**src/rtl/uart_pkg.sv**
```systemverilog
// Shared types and default constants for the UART receive path.
package uart_pkg;

    typedef enum logic [2:0] {
        S_IDLE,
        S_START,
        S_DATA,
        S_PARITY,
        S_STOP,
        S_WAIT_HIGH
    } rx_state_t;

    localparam int OVS_DEF   = 16;
    localparam int DIV_W_DEF = 16;

endpackage

```
**src/rtl/uart_baud_tick.sv**
```systemverilog
// Oversample tick generator: one-cycle tick every div+1 clocks while enabled.
module uart_baud_tick
    import uart_pkg::*;
#(
    parameter int DIV_W = DIV_W_DEF
) (
    input  logic             clk,
    input  logic             areset_n,
    input  logic             en,
    input  logic [DIV_W-1:0] div,
    output logic             tick
);

    logic [DIV_W-1:0] cnt_q, cnt_d;

    always_comb begin
        cnt_d = cnt_q;
        tick  = 1'b0;
        if (!en) begin
            cnt_d = '0;
        end else if (cnt_q == div) begin
            tick  = 1'b1;
            cnt_d = '0;
        end else begin
            cnt_d = cnt_q + DIV_W'(1);
        end
    end

    always_ff @(posedge clk or negedge areset_n) begin
        if (!areset_n) begin
            cnt_q <= '0;
        end else begin
            cnt_q <= cnt_d;
        end
    end

endmodule

```
**src/rtl/uart_rx_ctrl.sv**
```systemverilog
// UART receiver: synchronizer, oversampling FSM, parity check and a
// single-entry ready/valid output register with overrun detection.
module uart_rx_ctrl
    import uart_pkg::*;
#(
    parameter int OVS   = OVS_DEF,
    parameter int DIV_W = DIV_W_DEF
) (
    input  logic             clk,
    input  logic             areset_n,
    input  logic             rx_in,
    input  logic [DIV_W-1:0] baud_div,
    input  logic             parity_en,
    input  logic             parity_odd,
    input  logic             rx_ready,
    output logic [7:0]       rx_data,
    output logic             rx_valid,
    output logic             frame_err,
    output logic             parity_err,
    output logic             overrun,
    output logic             busy
);

    localparam int TCNT_W = $clog2(OVS);
    localparam logic [TCNT_W-1:0] T_HALF = TCNT_W'(OVS / 2 - 1);
    localparam logic [TCNT_W-1:0] T_LAST = TCNT_W'(OVS - 1);

    rx_state_t        state_q, state_d;
    logic [1:0]       sync_q;
    logic [TCNT_W-1:0] tcnt_q, tcnt_d;
    logic [2:0]       bitcnt_q, bitcnt_d;
    logic [7:0]       shift_q, shift_d;
    logic             par_q, par_d;
    logic [DIV_W-1:0] div_l_q, div_l_d;
    logic             pen_l_q, pen_l_d;
    logic             podd_l_q, podd_l_d;
    logic [7:0]       data_q, data_d;
    logic             valid_q, valid_d;
    logic             ferr_q, ferr_d;
    logic             perr_q, perr_d;
    logic             ovr_q, ovr_d;
    logic             rxs;
    logic             tick;

    assign rxs = sync_q[1];

    uart_baud_tick #(.DIV_W(DIV_W)) u_tick (
        .clk      (clk),
        .areset_n (areset_n),
        .en       (state_q != S_IDLE),
        .div      (div_l_q),
        .tick     (tick)
    );

    always_comb begin
        state_d  = state_q;
        tcnt_d   = tcnt_q;
        bitcnt_d = bitcnt_q;
        shift_d  = shift_q;
        par_d    = par_q;
        div_l_d  = div_l_q;
        pen_l_d  = pen_l_q;
        podd_l_d = podd_l_q;
        data_d   = data_q;
        valid_d  = valid_q && !rx_ready;
        ferr_d   = 1'b0;
        perr_d   = 1'b0;
        ovr_d    = 1'b0;

        if (tick) begin
            tcnt_d = (tcnt_q == T_LAST) ? '0 : tcnt_q + TCNT_W'(1);
        end

        case (state_q)
            S_IDLE: begin
                if (!rxs) begin
                    state_d  = S_START;
                    tcnt_d   = '0;
                    div_l_d  = baud_div;
                    pen_l_d  = parity_en;
                    podd_l_d = parity_odd;
                end
            end
            S_START: begin
                // Mid start bit: a line back high here was only a glitch.
                if (tick && tcnt_q == T_HALF) begin
                    if (rxs) begin
                        state_d = S_IDLE;
                    end else begin
                        state_d  = S_DATA;
                        tcnt_d   = '0;
                        bitcnt_d = '0;
                    end
                end
            end
            S_DATA: begin
                if (tick && tcnt_q == T_LAST) begin
                    shift_d  = {rxs, shift_q[7:1]};
                    bitcnt_d = bitcnt_q + 3'd1;
                    if (bitcnt_q == 3'd7) begin
                        state_d = pen_l_q ? S_PARITY : S_STOP;
                    end
                end
            end
            S_PARITY: begin
                if (tick && tcnt_q == T_LAST) begin
                    par_d   = rxs;
                    state_d = S_STOP;
                end
            end
            S_STOP: begin
                if (tick && tcnt_q == T_LAST) begin
                    if (rxs) begin
                        state_d = S_IDLE;
                        if (pen_l_q && ((^shift_q) ^ par_q ^ podd_l_q)) begin
                            perr_d = 1'b1;
                        end else if (valid_q && !rx_ready) begin
                            ovr_d = 1'b1;
                        end else begin
                            data_d  = shift_q;
                            valid_d = 1'b1;
                        end
                    end else begin
                        ferr_d  = 1'b1;
                        state_d = S_WAIT_HIGH;
                    end
                end
            end
            S_WAIT_HIGH: begin
                if (rxs) begin
                    state_d = S_IDLE;
                end
            end
            default: state_d = S_IDLE;
        endcase
    end

    always_ff @(posedge clk or negedge areset_n) begin
        if (!areset_n) begin
            state_q  <= S_IDLE;
            sync_q   <= 2'b11;
            tcnt_q   <= '0;
            bitcnt_q <= '0;
            shift_q  <= '0;
            par_q    <= 1'b0;
            div_l_q  <= '0;
            pen_l_q  <= 1'b0;
            podd_l_q <= 1'b0;
            data_q   <= '0;
            valid_q  <= 1'b0;
            ferr_q   <= 1'b0;
            perr_q   <= 1'b0;
            ovr_q    <= 1'b0;
        end else begin
            state_q  <= state_d;
            sync_q   <= {sync_q[0], rx_in};
            tcnt_q   <= tcnt_d;
            bitcnt_q <= bitcnt_d;
            shift_q  <= shift_d;
            par_q    <= par_d;
            div_l_q  <= div_l_d;
            pen_l_q  <= pen_l_d;
            podd_l_q <= podd_l_d;
            data_q   <= data_d;
            valid_q  <= valid_d;
            ferr_q   <= ferr_d;
            perr_q   <= perr_d;
            ovr_q    <= ovr_d;
        end
    end

    assign rx_data    = data_q;
    assign rx_valid   = valid_q;
    assign frame_err  = ferr_q;
    assign parity_err = perr_q;
    assign overrun    = ovr_q;
    assign busy       = (state_q != S_IDLE);

endmodule

```
**config.mk**
```make
export PLATFORM = asap7
export DESIGN_NAME = uart_rx_ctrl
export DESIGN_NICKNAME = d
export VERILOG_FILES = /design/src/rtl/uart_pkg.sv /design/src/rtl/uart_baud_tick.sv /design/src/rtl/uart_rx_ctrl.sv
export SDC_FILE = /design/constraint.sdc
export NUM_CORES = 1
export LEC_CHECK = 0
export BUFFER_PORTS_ARGS = -buffer_cell BUFx2_ASAP7_75t_R
export CORE_UTILIZATION = 33
export CORNER = WC
export DETAILED_ROUTE_END_ITERATION = 7
export PLACE_DENSITY_LB_ADDON = 0.12
export SYNTH_ARGS = -nofsm -noshare
export SYNTH_HDL_FRONTEND = slang
export SYNTH_HIERARCHICAL = 1
export SYNTH_MINIMUM_KEEP_SIZE = 0
export SYNTH_SLANG_ARGS = --single-unit
```
**constraint.sdc**
```tcl
# times in ps, capacitances in fF
create_clock -name clk -period 1860 [get_ports clk]
set_input_delay 93 -clock clk [delete_from_list [all_inputs] [get_ports clk]]
set_output_delay 93 -clock clk [all_outputs]
set_load 2 [all_outputs]
```
==> results.cfg, run 1 <==
[route]
drt.antenna.violating_nets = 0
detail_route.first_pass.iterations = 4
avgViaCountPerCell = 5.972
first_iter_violations = 39
detail_route.drc_violations = 0
detail_route.wirelength_microns = 943
num_vias = 3189
route.detailed.wl_per_inst_microns = 1.766

[floorplanning]
die_width_microns = 14.78
start_util_pct = 33.34
core_area_sq_um = 161.7
die_height_microns = 14.78
std_cell_rows = 47
die_area_sq_um = 218.5
floorplan.io_pins = 35

[cts]
number_of_cts_inserted_buffers = 9
cts_tree = done
bufs_on_longest_clock_path = 2
ctsHtreeMaxLevel = 3
clock_sinks = 67
root_buffer = BUFx4_ASAP7_75t_R
postCtsSetupRepairBufs = 0
clk_transition_reported_paths_ps = 36
clock_latency_ps = 93

[synth]
synth-seq-cells = 67
post_synth_instance_area_sq_um = 53.92
postSynthCellCount = 348
postSynth.asyncResetShare_pct = 100.0
avgSynthCellArea_sq_um = 0.1549
ys_types = 32
synth_warnings = 33
synth_sequential_area_ratio_pct = 47.11
ys.flop_type = DFFASRHQNx1_ASAP7_75t_R

[grt]
grt.total_usage_pct = 5.659
pin_count_of_the_biggest_net_entering_global_routing = 40
grt_pass1_wl_microns = 1532
grt_pass1_vias = 3067
grt_remaining_overflow = 0

[place]
detailedPlace.worstSlack_ps = 1108
port_buffers = 34
routability_congestion_estimate = 0.5237
detailed_place_hpwl_microns = 684
placed_cells = 517

[timing]
min_period_over_period_pct = 40.85
finalSetupViolCount = 0
maxSlewViolCount = 0
max-slew-margin-rel_pct = 33.44
fmax_mhz = 1316
hold_violations = 0
final.setup.worst_slack_ps = 1100
worst_slew_pin_slew_ps = 213.0
setup_total_negative_slack_ps = 0
grt_setup_unrepaired = false
finalCriticalPeriod_ps = 759.8
final.setup_skew_ps = 6.522

[worst_setup_path]
worst_ep_required_time_ps = 1923
timing.critical_path.from_type = register
crit_fanout = 17
register_to_register_setup_slack_ps = 1100
endpoint_kind = register
critPathKind = register to register
cp_data_arrival_time_ps = 823

[layout]
antenna_cells_inserted = 0
final_nets = 457
fillerInstances = 810
syn_to_final_growth_pct = 14.25
final_layout_size_suffix_gt1_share_pct = 30.91
mostFrequentLayoutCells = 67 x DFFASRHQNx1_ASAP7_75t_R, 67 x TIEHIx1_ASAP7_75t_R, 38 x INVx1_ASAP7_75t_R, 36 x BUFx2_ASAP7_75t_R, 23 x NOR2x1_ASAP7_75t_R
layoutNonFillerInstCount = 534

[job]
drv_cap = 0

[power]
p_total_uw = 62.34
peakVddDrop_v = 0.0003778
comb_power_share_pct = 15.4
clock_power_share_pct = 41.2
power_dens_cells_nw_per_um2 = 1012
internal_power_uw = 43.05
p_sw_share_pct = 29.97
power_frac_seq_pct = 43.4
power_switching_uw = 18.68
power.leakage_nw = 610.2

[run_status]
status = finished clean

[worst_hold_path]
hold_path.class = input port to register
-- worst max-delay path: stages, from the launching register on --
cell                     delay [ps]
DFFASRHQNx1_ASAP7_75t_R         131
XNOR2x1_ASAP7_75t_R              47
OR4x1_ASAP7_75t_R                59
OR5x2_ASAP7_75t_R               117
NOR3x1_ASAP7_75t_R               41
INVx2_ASAP7_75t_R                26
OR5x1_ASAP7_75t_R               110
OA21x2_ASAP7_75t_R               46
OR4x2_ASAP7_75t_R                83
AOI211x1_ASAP7_75t_R             26
OA21x2_ASAP7_75t_R               41
-- repair_timing --
item                      4_1_cts  5_1_grt
gates resized for setup         0        0
hold buffers                    1        0
hold endpoints to repair        1        0
-- worst paths after layout --
path	depth (start not counted)	to	start
worst max-delay path	10	state_q[2]	u_tick/cnt_q[1]
worst min-delay path	2	sync_q[0]	rx_in
worst min register to register	1	sync_q[1]	sync_q[0]
worst max register to register	10	state_q[2]	u_tick/cnt_q[1]
max in group asynchronous	2	sync_q[1]	areset_n
min in group asynchronous	1	pen_l_q	areset_n
-- power by group through the flow --
| stage | Clock (mW) | Combinational (mW) | Sequential [mW] |
|---|---|---|---|
| final | 0.0257 | 0.00960 | 0.0271 |
| after global routing | 0.0273 | 0.0102 | 0.0273 |
| after CTS | 0.0263 | 0.00966 | 0.0271 |
| after detailed placement | 0 | 0.00958 | 0.0278 |
| after global placement | 0 | 0.00959 | 0.0277 |
| after floorplan | 0 | 0.00844 | 0.0273 |
-- synthesized netlist by cell type, drive strengths merged, types with 12 or more instances --
library cell | n | area (sq um)
NOR2 | 23 | 2.012
INV | 39 | 1.720
DFFASRHQN | 67 | 25.40
OA211 | 14 | 1.633
AO21 | 21 | 1.837
AND2 | 13 | 1.137
XNOR2 | 19 | 3.149
OA21 | 14 | 1.429
BUF | 26 | 2.493
XOR2 | 19 | 3.047
AND3 | 12 | 1.050
-- registers in the layout (all words and copies together) (netlist names) --
name	count
div_l_q	16
rx_data	8
shift_q	8
rx_valid	1
frame_err	1
u_tick/cnt_q	16
podd_l_q	1
parity_err	1
sync_q	2
bitcnt_q	3
pen_l_q	1
tcnt_q	4
state_q	3
overrun	1
par_q	1
-- cell families after synthesis --
group | share of synthesized area (%)
simple gates | 17.01
compound gates | 16.41
flops | 47.11
buf+inv | 7.815
xor+xnor | 11.49
other cells | 0.1622
-- routing by layer --
metal | vias up | global-route usage [%] | wire length (microns)
M4 | 16 | 2.307 | 64
M3 | 97 | 11.39 | 479
M7 | - | 0 | 0
M1 | 1246 | - | -
M2 | 1830 | 12.17 | 376
M5 | 0 | 1.806 | 23
M6 | 0 | 0 | 0
-- stage by stage --
stage               util, %  hold WS, ps  instance area [sq um]
floorplan                 -        50.16                  56.76
global route          38.09        16.68                  61.60
detailed placement    36.88        68.94                  59.65
CTS                   38.09        20.04                  61.60
finish                38.09        24.77                  61.60
global placement      36.88        69.34                  59.65
-- final cells by class --
class,instances,area (sq um),area share [%]
sequential,67,25.40,41.23
clock inverter,4,0.3499,0.5680
clock buffer,12,1.531,2.485
tap,94,2.741,4.450
multi-input combinational,214,24.22,39.31
inverter,39,1.720,2.793
tie,67,2.931,4.757
timing repair buffer,37,2.712,4.402
(Power assumes the default switching activity.)
==> run 2: changes to the inputs <==
==> constraint.sdc (replaced) <==
# times in ps, capacitances in fF
create_clock -name clk -period 680 [get_ports clk]
set_input_delay 34 -clock clk [delete_from_list [all_inputs] [get_ports clk]]
set_output_delay 34 -clock clk [all_outputs]
set_load 2 [all_outputs]
==> results.cfg, run 2 (synthesis results as in run 1) <==
[timing]
hold_violations = 0
maxSlewViolCount = 0
min_period_over_period_pct = 96.67
finalSetupViolCount = 0
worst_slew_pin_slew_ps = 243.6
finalCriticalPeriod_ps = 657.4
final.setup_skew_ps = 6.639
final.setup.worst_slack_ps = 22.65
fmax_mhz = 1521
grt_setup_unrepaired = false
max-slew-margin-rel_pct = 23.89

[floorplanning]
floorplan.io_pins = 35
die_height_microns = 14.78
die_width_microns = 14.78
core_area_sq_um = 161.7
start_util_pct = 33.34
die_area_sq_um = 218.5
std_cell_rows = 47

[grt]
grt_pass1_wl_microns = 1629
grt.total_usage_pct = 5.955
pin_count_of_the_biggest_net_entering_global_routing = 39
grt_remaining_overflow = 0
grt_pass1_vias = 3384

[layout]
final_common_cell = BUFx2_ASAP7_75t_R
mostFrequentLayoutCells = 94 x BUFx2_ASAP7_75t_R, 67 x DFFASRHQNx1_ASAP7_75t_R, 67 x TIEHIx1_ASAP7_75t_R, 38 x INVx1_ASAP7_75t_R, 23 x NOR2x1_ASAP7_75t_R
syn_to_final_growth_pct = 22.63
final_design_area_no_fill_sq_um = 66.12
final_nets = 518
finalCoreUtilization_pct = 40.89
fillerInstances = 832
layoutNonFillerInstCount = 595
antenna_cells_inserted = 0
final_layout_size_suffix_gt1_share_pct = 39.52
largest_registers = div_l_q (16), u_tick/cnt_q (16)

[route]
first_iter_violations = 38
detail_route.wirelength_microns = 964
detail_route.first_pass.iterations = 3
avgViaCountPerCell = 5.892
route.detailed.wl_per_inst_microns = 1.620
detail_route.drc_violations = 0
drt.antenna.violating_nets = 0
num_vias = 3506

[worst_setup_path]
critPathKind = register to register
r2r_start = div_l_q[11]
path_delay_family = simple AND/OR/NAND/NOR gates
cp_data_arrival_time_ps = 722
critical_path.max_stage_delay_ps = 97
worst_ep_required_time_ps = 745
register_to_register_setup_slack_ps = 23
crit_fanout = 6
cp_num_buf_inv = 2
worstSetupStartpoint = div_l_q[11]
endpoint_kind = register
timing.critical_path.from_type = register
cpMaxStageDelayCell = DFFASRHQNx1_ASAP7_75t_R
worst_path_most_repeated_cell = OA21x2_ASAP7_75t_R
worstPathCellList = INVx1 > XNOR2x1 > OR4x1 > OR5x2 > NOR3x2 > INVx2 > OR5x1 > OA21x2 > OR4x2 > AOI211x1 > OA21x2

[place]
detailedPlace.worstSlack_ps = 22.38
placed_cells = 532
detailed_place_hpwl_microns = 689.7
area_of_placed_instances_sq_um = 60.90
port_buffers = 34
routability_congestion_estimate = 0.5129

[power]
comb_power_share_pct = 19.2
p_sw_share_pct = 31.07
power_dens_cells_nw_per_um2 = 2575
peakVddDrop_v = 0.0008900
clock_power_share_pct = 38.4
power_frac_seq_pct = 42.4
internal_power_uw = 116.7
power_switching_uw = 52.90
power.leakage_nw = 677.8
p_total_uw = 170.3

[cts]
clk_transition_reported_paths_ps = 35
bufs_on_longest_clock_path = 2
clock_sinks = 67
cts_resized = 0
ctsHtreeMaxLevel = 3
number_of_cts_inserted_buffers = 9
clock_latency_ps = 93
root_buffer = BUFx4_ASAP7_75t_R
cts_tree = done

[job]
drv_cap = 0

[worst_hold_path]
start_point_of_the_worst_min_delay_path = rx_in
hold_path.class = input port to register

[run_status]
status = finished clean
## run 2: per-layer routing
metal  wire length (microns)  track usage, %
M7                         0               0
M6                         0               0
M5                        32           2.344
M4                        51           1.846
M3                       442           10.76
M2                       438           14.45
## run 2: timing repair
action                     in CTS  in global routing
hold buffers                   45                  0
setup buffers                   0                  2
hold endpoints to repair       50                  0
setup endpoints to repair       0                  2
## run 2: cell type report
cell class / count / area [sq um] / area share (%)
multi-input combinational: 214 / 24.35 / 36.82
tie: 67 / 2.931 / 4.432
tap: 94 / 2.741 / 4.146
sequential: 67 / 25.40 / 38.41
inverter: 39 / 1.720 / 2.602
clock buffer: 11 / 1.298 / 1.963
timing repair buffer: 98 / 7.261 / 10.98
clock inverter: 5 / 0.4228 / 0.6395
## run 2: stage by stage
step / hold slack [ps] / setup TNS [ps]
after CTS: 11.61 / 0
after global routing: 6.240 / 0
final: 15.85 / 0
after global placement: 40.79 / 0
after detailed placement: 40.90 / 0
after floorplan: -8.842 / -111.0
## run 2: worst register-to-register path, delay by kind of cell (launching register included)
| kind | cells | stage delay [ps] |
|---|---|---|
| simple gates | 5 | 350 |
| compound gates | 3 | 103 |
| flops | 1 | 97 |
| buf+inv | 2 | 48 |
| xor+xnor | 1 | 34 |
## run 2: final timing paths
check	end	depth (start not counted)
setup / recovery	state_q[2]	11
hold / removal	sync_q[0]	4
setup reg to reg	state_q[2]	11
hold reg to reg	sync_q[1]	1
max in group asynchronous	div_l_q[14]	5
min in group asynchronous	sync_q[1]	5
## run 2: power groups by stage
| stage | logic, mW | clock network (mW) | registers [mW] |
|---|---|---|---|
| 5_1_grt | 0.0348 | 0.0705 | 0.0728 |
| 6_report | 0.0328 | 0.0654 | 0.0721 |
| 3_3_place_gp | 0.0293 | 0 | 0.0742 |
| 3_5_place_dp | 0.0296 | 0 | 0.0740 |
| 2_1_floorplan | 0.0223 | 0 | 0.0743 |
| 4_1_cts | 0.0328 | 0.0672 | 0.0724 |
==> run 3: changes to the inputs <==
--- a/config.mk
+++ b/config.mk
@@ -5,7 +5,7 @@
 export SDC_FILE = /design/constraint.sdc
 export NUM_CORES = 1
 export LEC_CHECK = 0
-export BUFFER_PORTS_ARGS = -buffer_cell BUFx2_ASAP7_75t_R
+export BUFFER_PORTS_ARGS = -buffer_cell BUFx4_ASAP7_75t_R
 export CORE_UTILIZATION = 33
 export CORNER = WC
 export DETAILED_ROUTE_END_ITERATION = 7
==> results.cfg, run 3 (synthesis results as in run 1) <==
[route]
first_iter_violations = 65
drt.antenna.violating_nets = 0
detail_route.first_pass.iterations = 3
avgViaCountPerCell = 6.027
route.detailed.wl_per_inst_microns = 1.677
detail_route.wirelength_microns = 981
detail_route.drc_violations = 0
num_vias = 3526

[power]
power_switching_uw = 52.86
p_sw_share_pct = 30.34
power.leakage_nw = 699.3
comb_power_share_pct = 18.8
internal_power_uw = 120.7
p_total_uw = 174.2
power_frac_seq_pct = 41.6
clock_power_share_pct = 39.6
peakVddDrop_v = 0.0006910
power_dens_cells_nw_per_um2 = 2622

[worst_setup_path]
critPathKind = register to register
cp_data_arrival_time_ps = 725
worst_ep_required_time_ps = 745
endpoint_kind = register
reg2regPathDepth = 10
crit_fanout = 6
path_delay_family = simple AND/OR/NAND/NOR gates
worst_path_most_repeated_cell = OA21x2_ASAP7_75t_R
path_depth = 10
cp_num_buf_inv = 1
cpMaxStageDelayCell = DFFASRHQNx1_ASAP7_75t_R
timing.critical_path.from_type = register
worstPathCellList = XNOR2x1 > OR4x1 > OR5x2 > NOR3x2 > INVx2 > OR5x1 > OA21x2 > OR4x2 > AOI211x1 > OA21x2
critical_path.max_stage_delay_ps = 115

[cts]
ctsHtreeMaxLevel = 3
bufs_on_longest_clock_path = 2
number_of_cts_inserted_buffers = 9
root_buffer = BUFx4_ASAP7_75t_R
postCtsSetupRepairBufs = 0
cts_resized = 0
cts_hold_buffers = 27
cts_tree = done
clock_sinks = 67
clock_latency_ps = 93
clk_transition_reported_paths_ps = 33

[floorplanning]
std_cell_rows = 47
start_util_pct = 33.34
floorplan.io_pins = 35
die_width_microns = 14.78
core_area_sq_um = 161.7
die_area_sq_um = 218.5
die_height_microns = 14.78

[grt]
grt.total_usage_pct = 5.962
pin_count_of_the_biggest_net_entering_global_routing = 28
grt_remaining_overflow = 0
grt_pass1_wl_microns = 1608
grt_pass1_vias = 3266

[job]
drv_cap = 0

[timing]
finalSetupViolCount = 0
final.setup_skew_ps = 6.505
grt_setup_unrepaired = false
finalCriticalPeriod_ps = 659.6
max-slew-margin-rel_pct = 41.86
worst_slew_pin_slew_ps = 186.0
hold_violations = 0
maxSlewViolCount = 0
min_period_over_period_pct = 97.01
setup_total_negative_slack_ps = 0
fmax_mhz = 1516

[run_status]
status = finished clean

[worst_hold_path]
hold_path.class = input port to register
worst_hold_path.num_cells = 3

[layout]
antenna_cells_inserted = 0
final_layout_size_suffix_gt1_share_pct = 38.29
largest_registers = div_l_q (16), u_tick/cnt_q (16)
final_nets = 508
mostFrequentLayoutCells = 67 x DFFASRHQNx1_ASAP7_75t_R, 67 x TIEHIx1_ASAP7_75t_R, 53 x BUFx2_ASAP7_75t_R, 43 x BUFx4_ASAP7_75t_R, 38 x INVx1_ASAP7_75t_R
syn_to_final_growth_pct = 23.23

[place]
routability_congestion_estimate = 0.5129
port_buffers = 34
detailed_place_hpwl_microns = 686.3
run 3: cell types whose count changed in the layout (fill, tap and decap cells not counted):
cell                previous run  this run
BUFx2_ASAP7_75t_R             94        53
BUFx6f_ASAP7_75t_R             1         0
BUFx3_ASAP7_75t_R              3         0
BUFx8_ASAP7_75t_R              1         2
BUFx4_ASAP7_75t_R              9        43
INVx3_ASAP7_75t_R              3         1
INVx4_ASAP7_75t_R              0         1
BUFx5_ASAP7_75t_R              0         1
INVx6_ASAP7_75t_R              0         1
INVx5_ASAP7_75t_R              2         1
run 3: power groups by stage:
| stage | Combinational (mW) | Clock, mW | Sequential, mW |
|---|---|---|---|
| floorplan | 0.0223 | 0 | 0.0743 |
| global placement | 0.0299 | 0 | 0.0743 |
| detailed placement | 0.0302 | 0 | 0.0742 |
| CTS | 0.0322 | 0.0707 | 0.0726 |
| global route | 0.0347 | 0.0739 | 0.0728 |
| finish | 0.0328 | 0.0690 | 0.0725 |
run 3: final timing paths:
path | from | to | slack (ps)
max in group asynchronous | areset_n | state_q[2] | 508
worst max-delay path | u_tick/cnt_q[11] | state_q[2] | 20
worst min-delay path | baud_div[4] | div_l_q[4] | 6
min in group asynchronous | areset_n | u_tick/cnt_q[0] | 19
worst max register to register | u_tick/cnt_q[11] | state_q[2] | 20
worst min register to register | sync_q[0] | sync_q[1] | 68
run 3: final cells by class:
cell class | instances | area [sq um]
Timing Repair Buffer | 88 | 7.450
Multi-Input combinational cell | 214 | 24.35
Fill cell | 854 | 95.28
Tie cell | 67 | 2.931
Clock inverter | 4 | 0.3791
Sequential cell | 67 | 25.40
Clock buffer | 12 | 1.473
Inverter | 39 | 1.720
Tap cell | 94 | 2.741
run 3: tightest hold or removal path: stages:
cell                delay [ps]
BUFx2_ASAP7_75t_R           23
BUFx4_ASAP7_75t_R           37
AO21x1_ASAP7_75t_R          31
run 3: per-stage QoR:
step / cells / cell area, sq um / hold WS, ps / worst slack (ps) / utilization, %
detailed placement: 531 / 61.82 / 52.57 / 24.36 / 38.23
global route: 585 / 66.44 / 0.1384 / 0.5995 / 41.08
finish: 585 / 66.44 / 6.334 / 20.35 / 41.08
CTS: 574 / 65.64 / 0.08993 / 17.97 / 40.59
floorplan: 413 / 56.89 / -8.842 / -23.18 / -
global placement: 531 / 61.82 / 52.62 / 28.14 / 38.23
run 3: metal layers:
| layer | wire, microns | vias to the layer above | share of wire, % | global-route usage (%) |
|---|---|---|---|---|
| M1 | - | 1347 | - | - |
| M2 | 435 | 2024 | 44 | 14.69 |
| M3 | 448 | 125 | 46 | 10.40 |
| M4 | 61 | 30 | 6.2 | 1.790 |
| M5 | 35 | 0 | 3.6 | 2.671 |
| M6 | 0 | 0 | 0 | 0 |
| M7 | 0 | - | 0 | 0 |
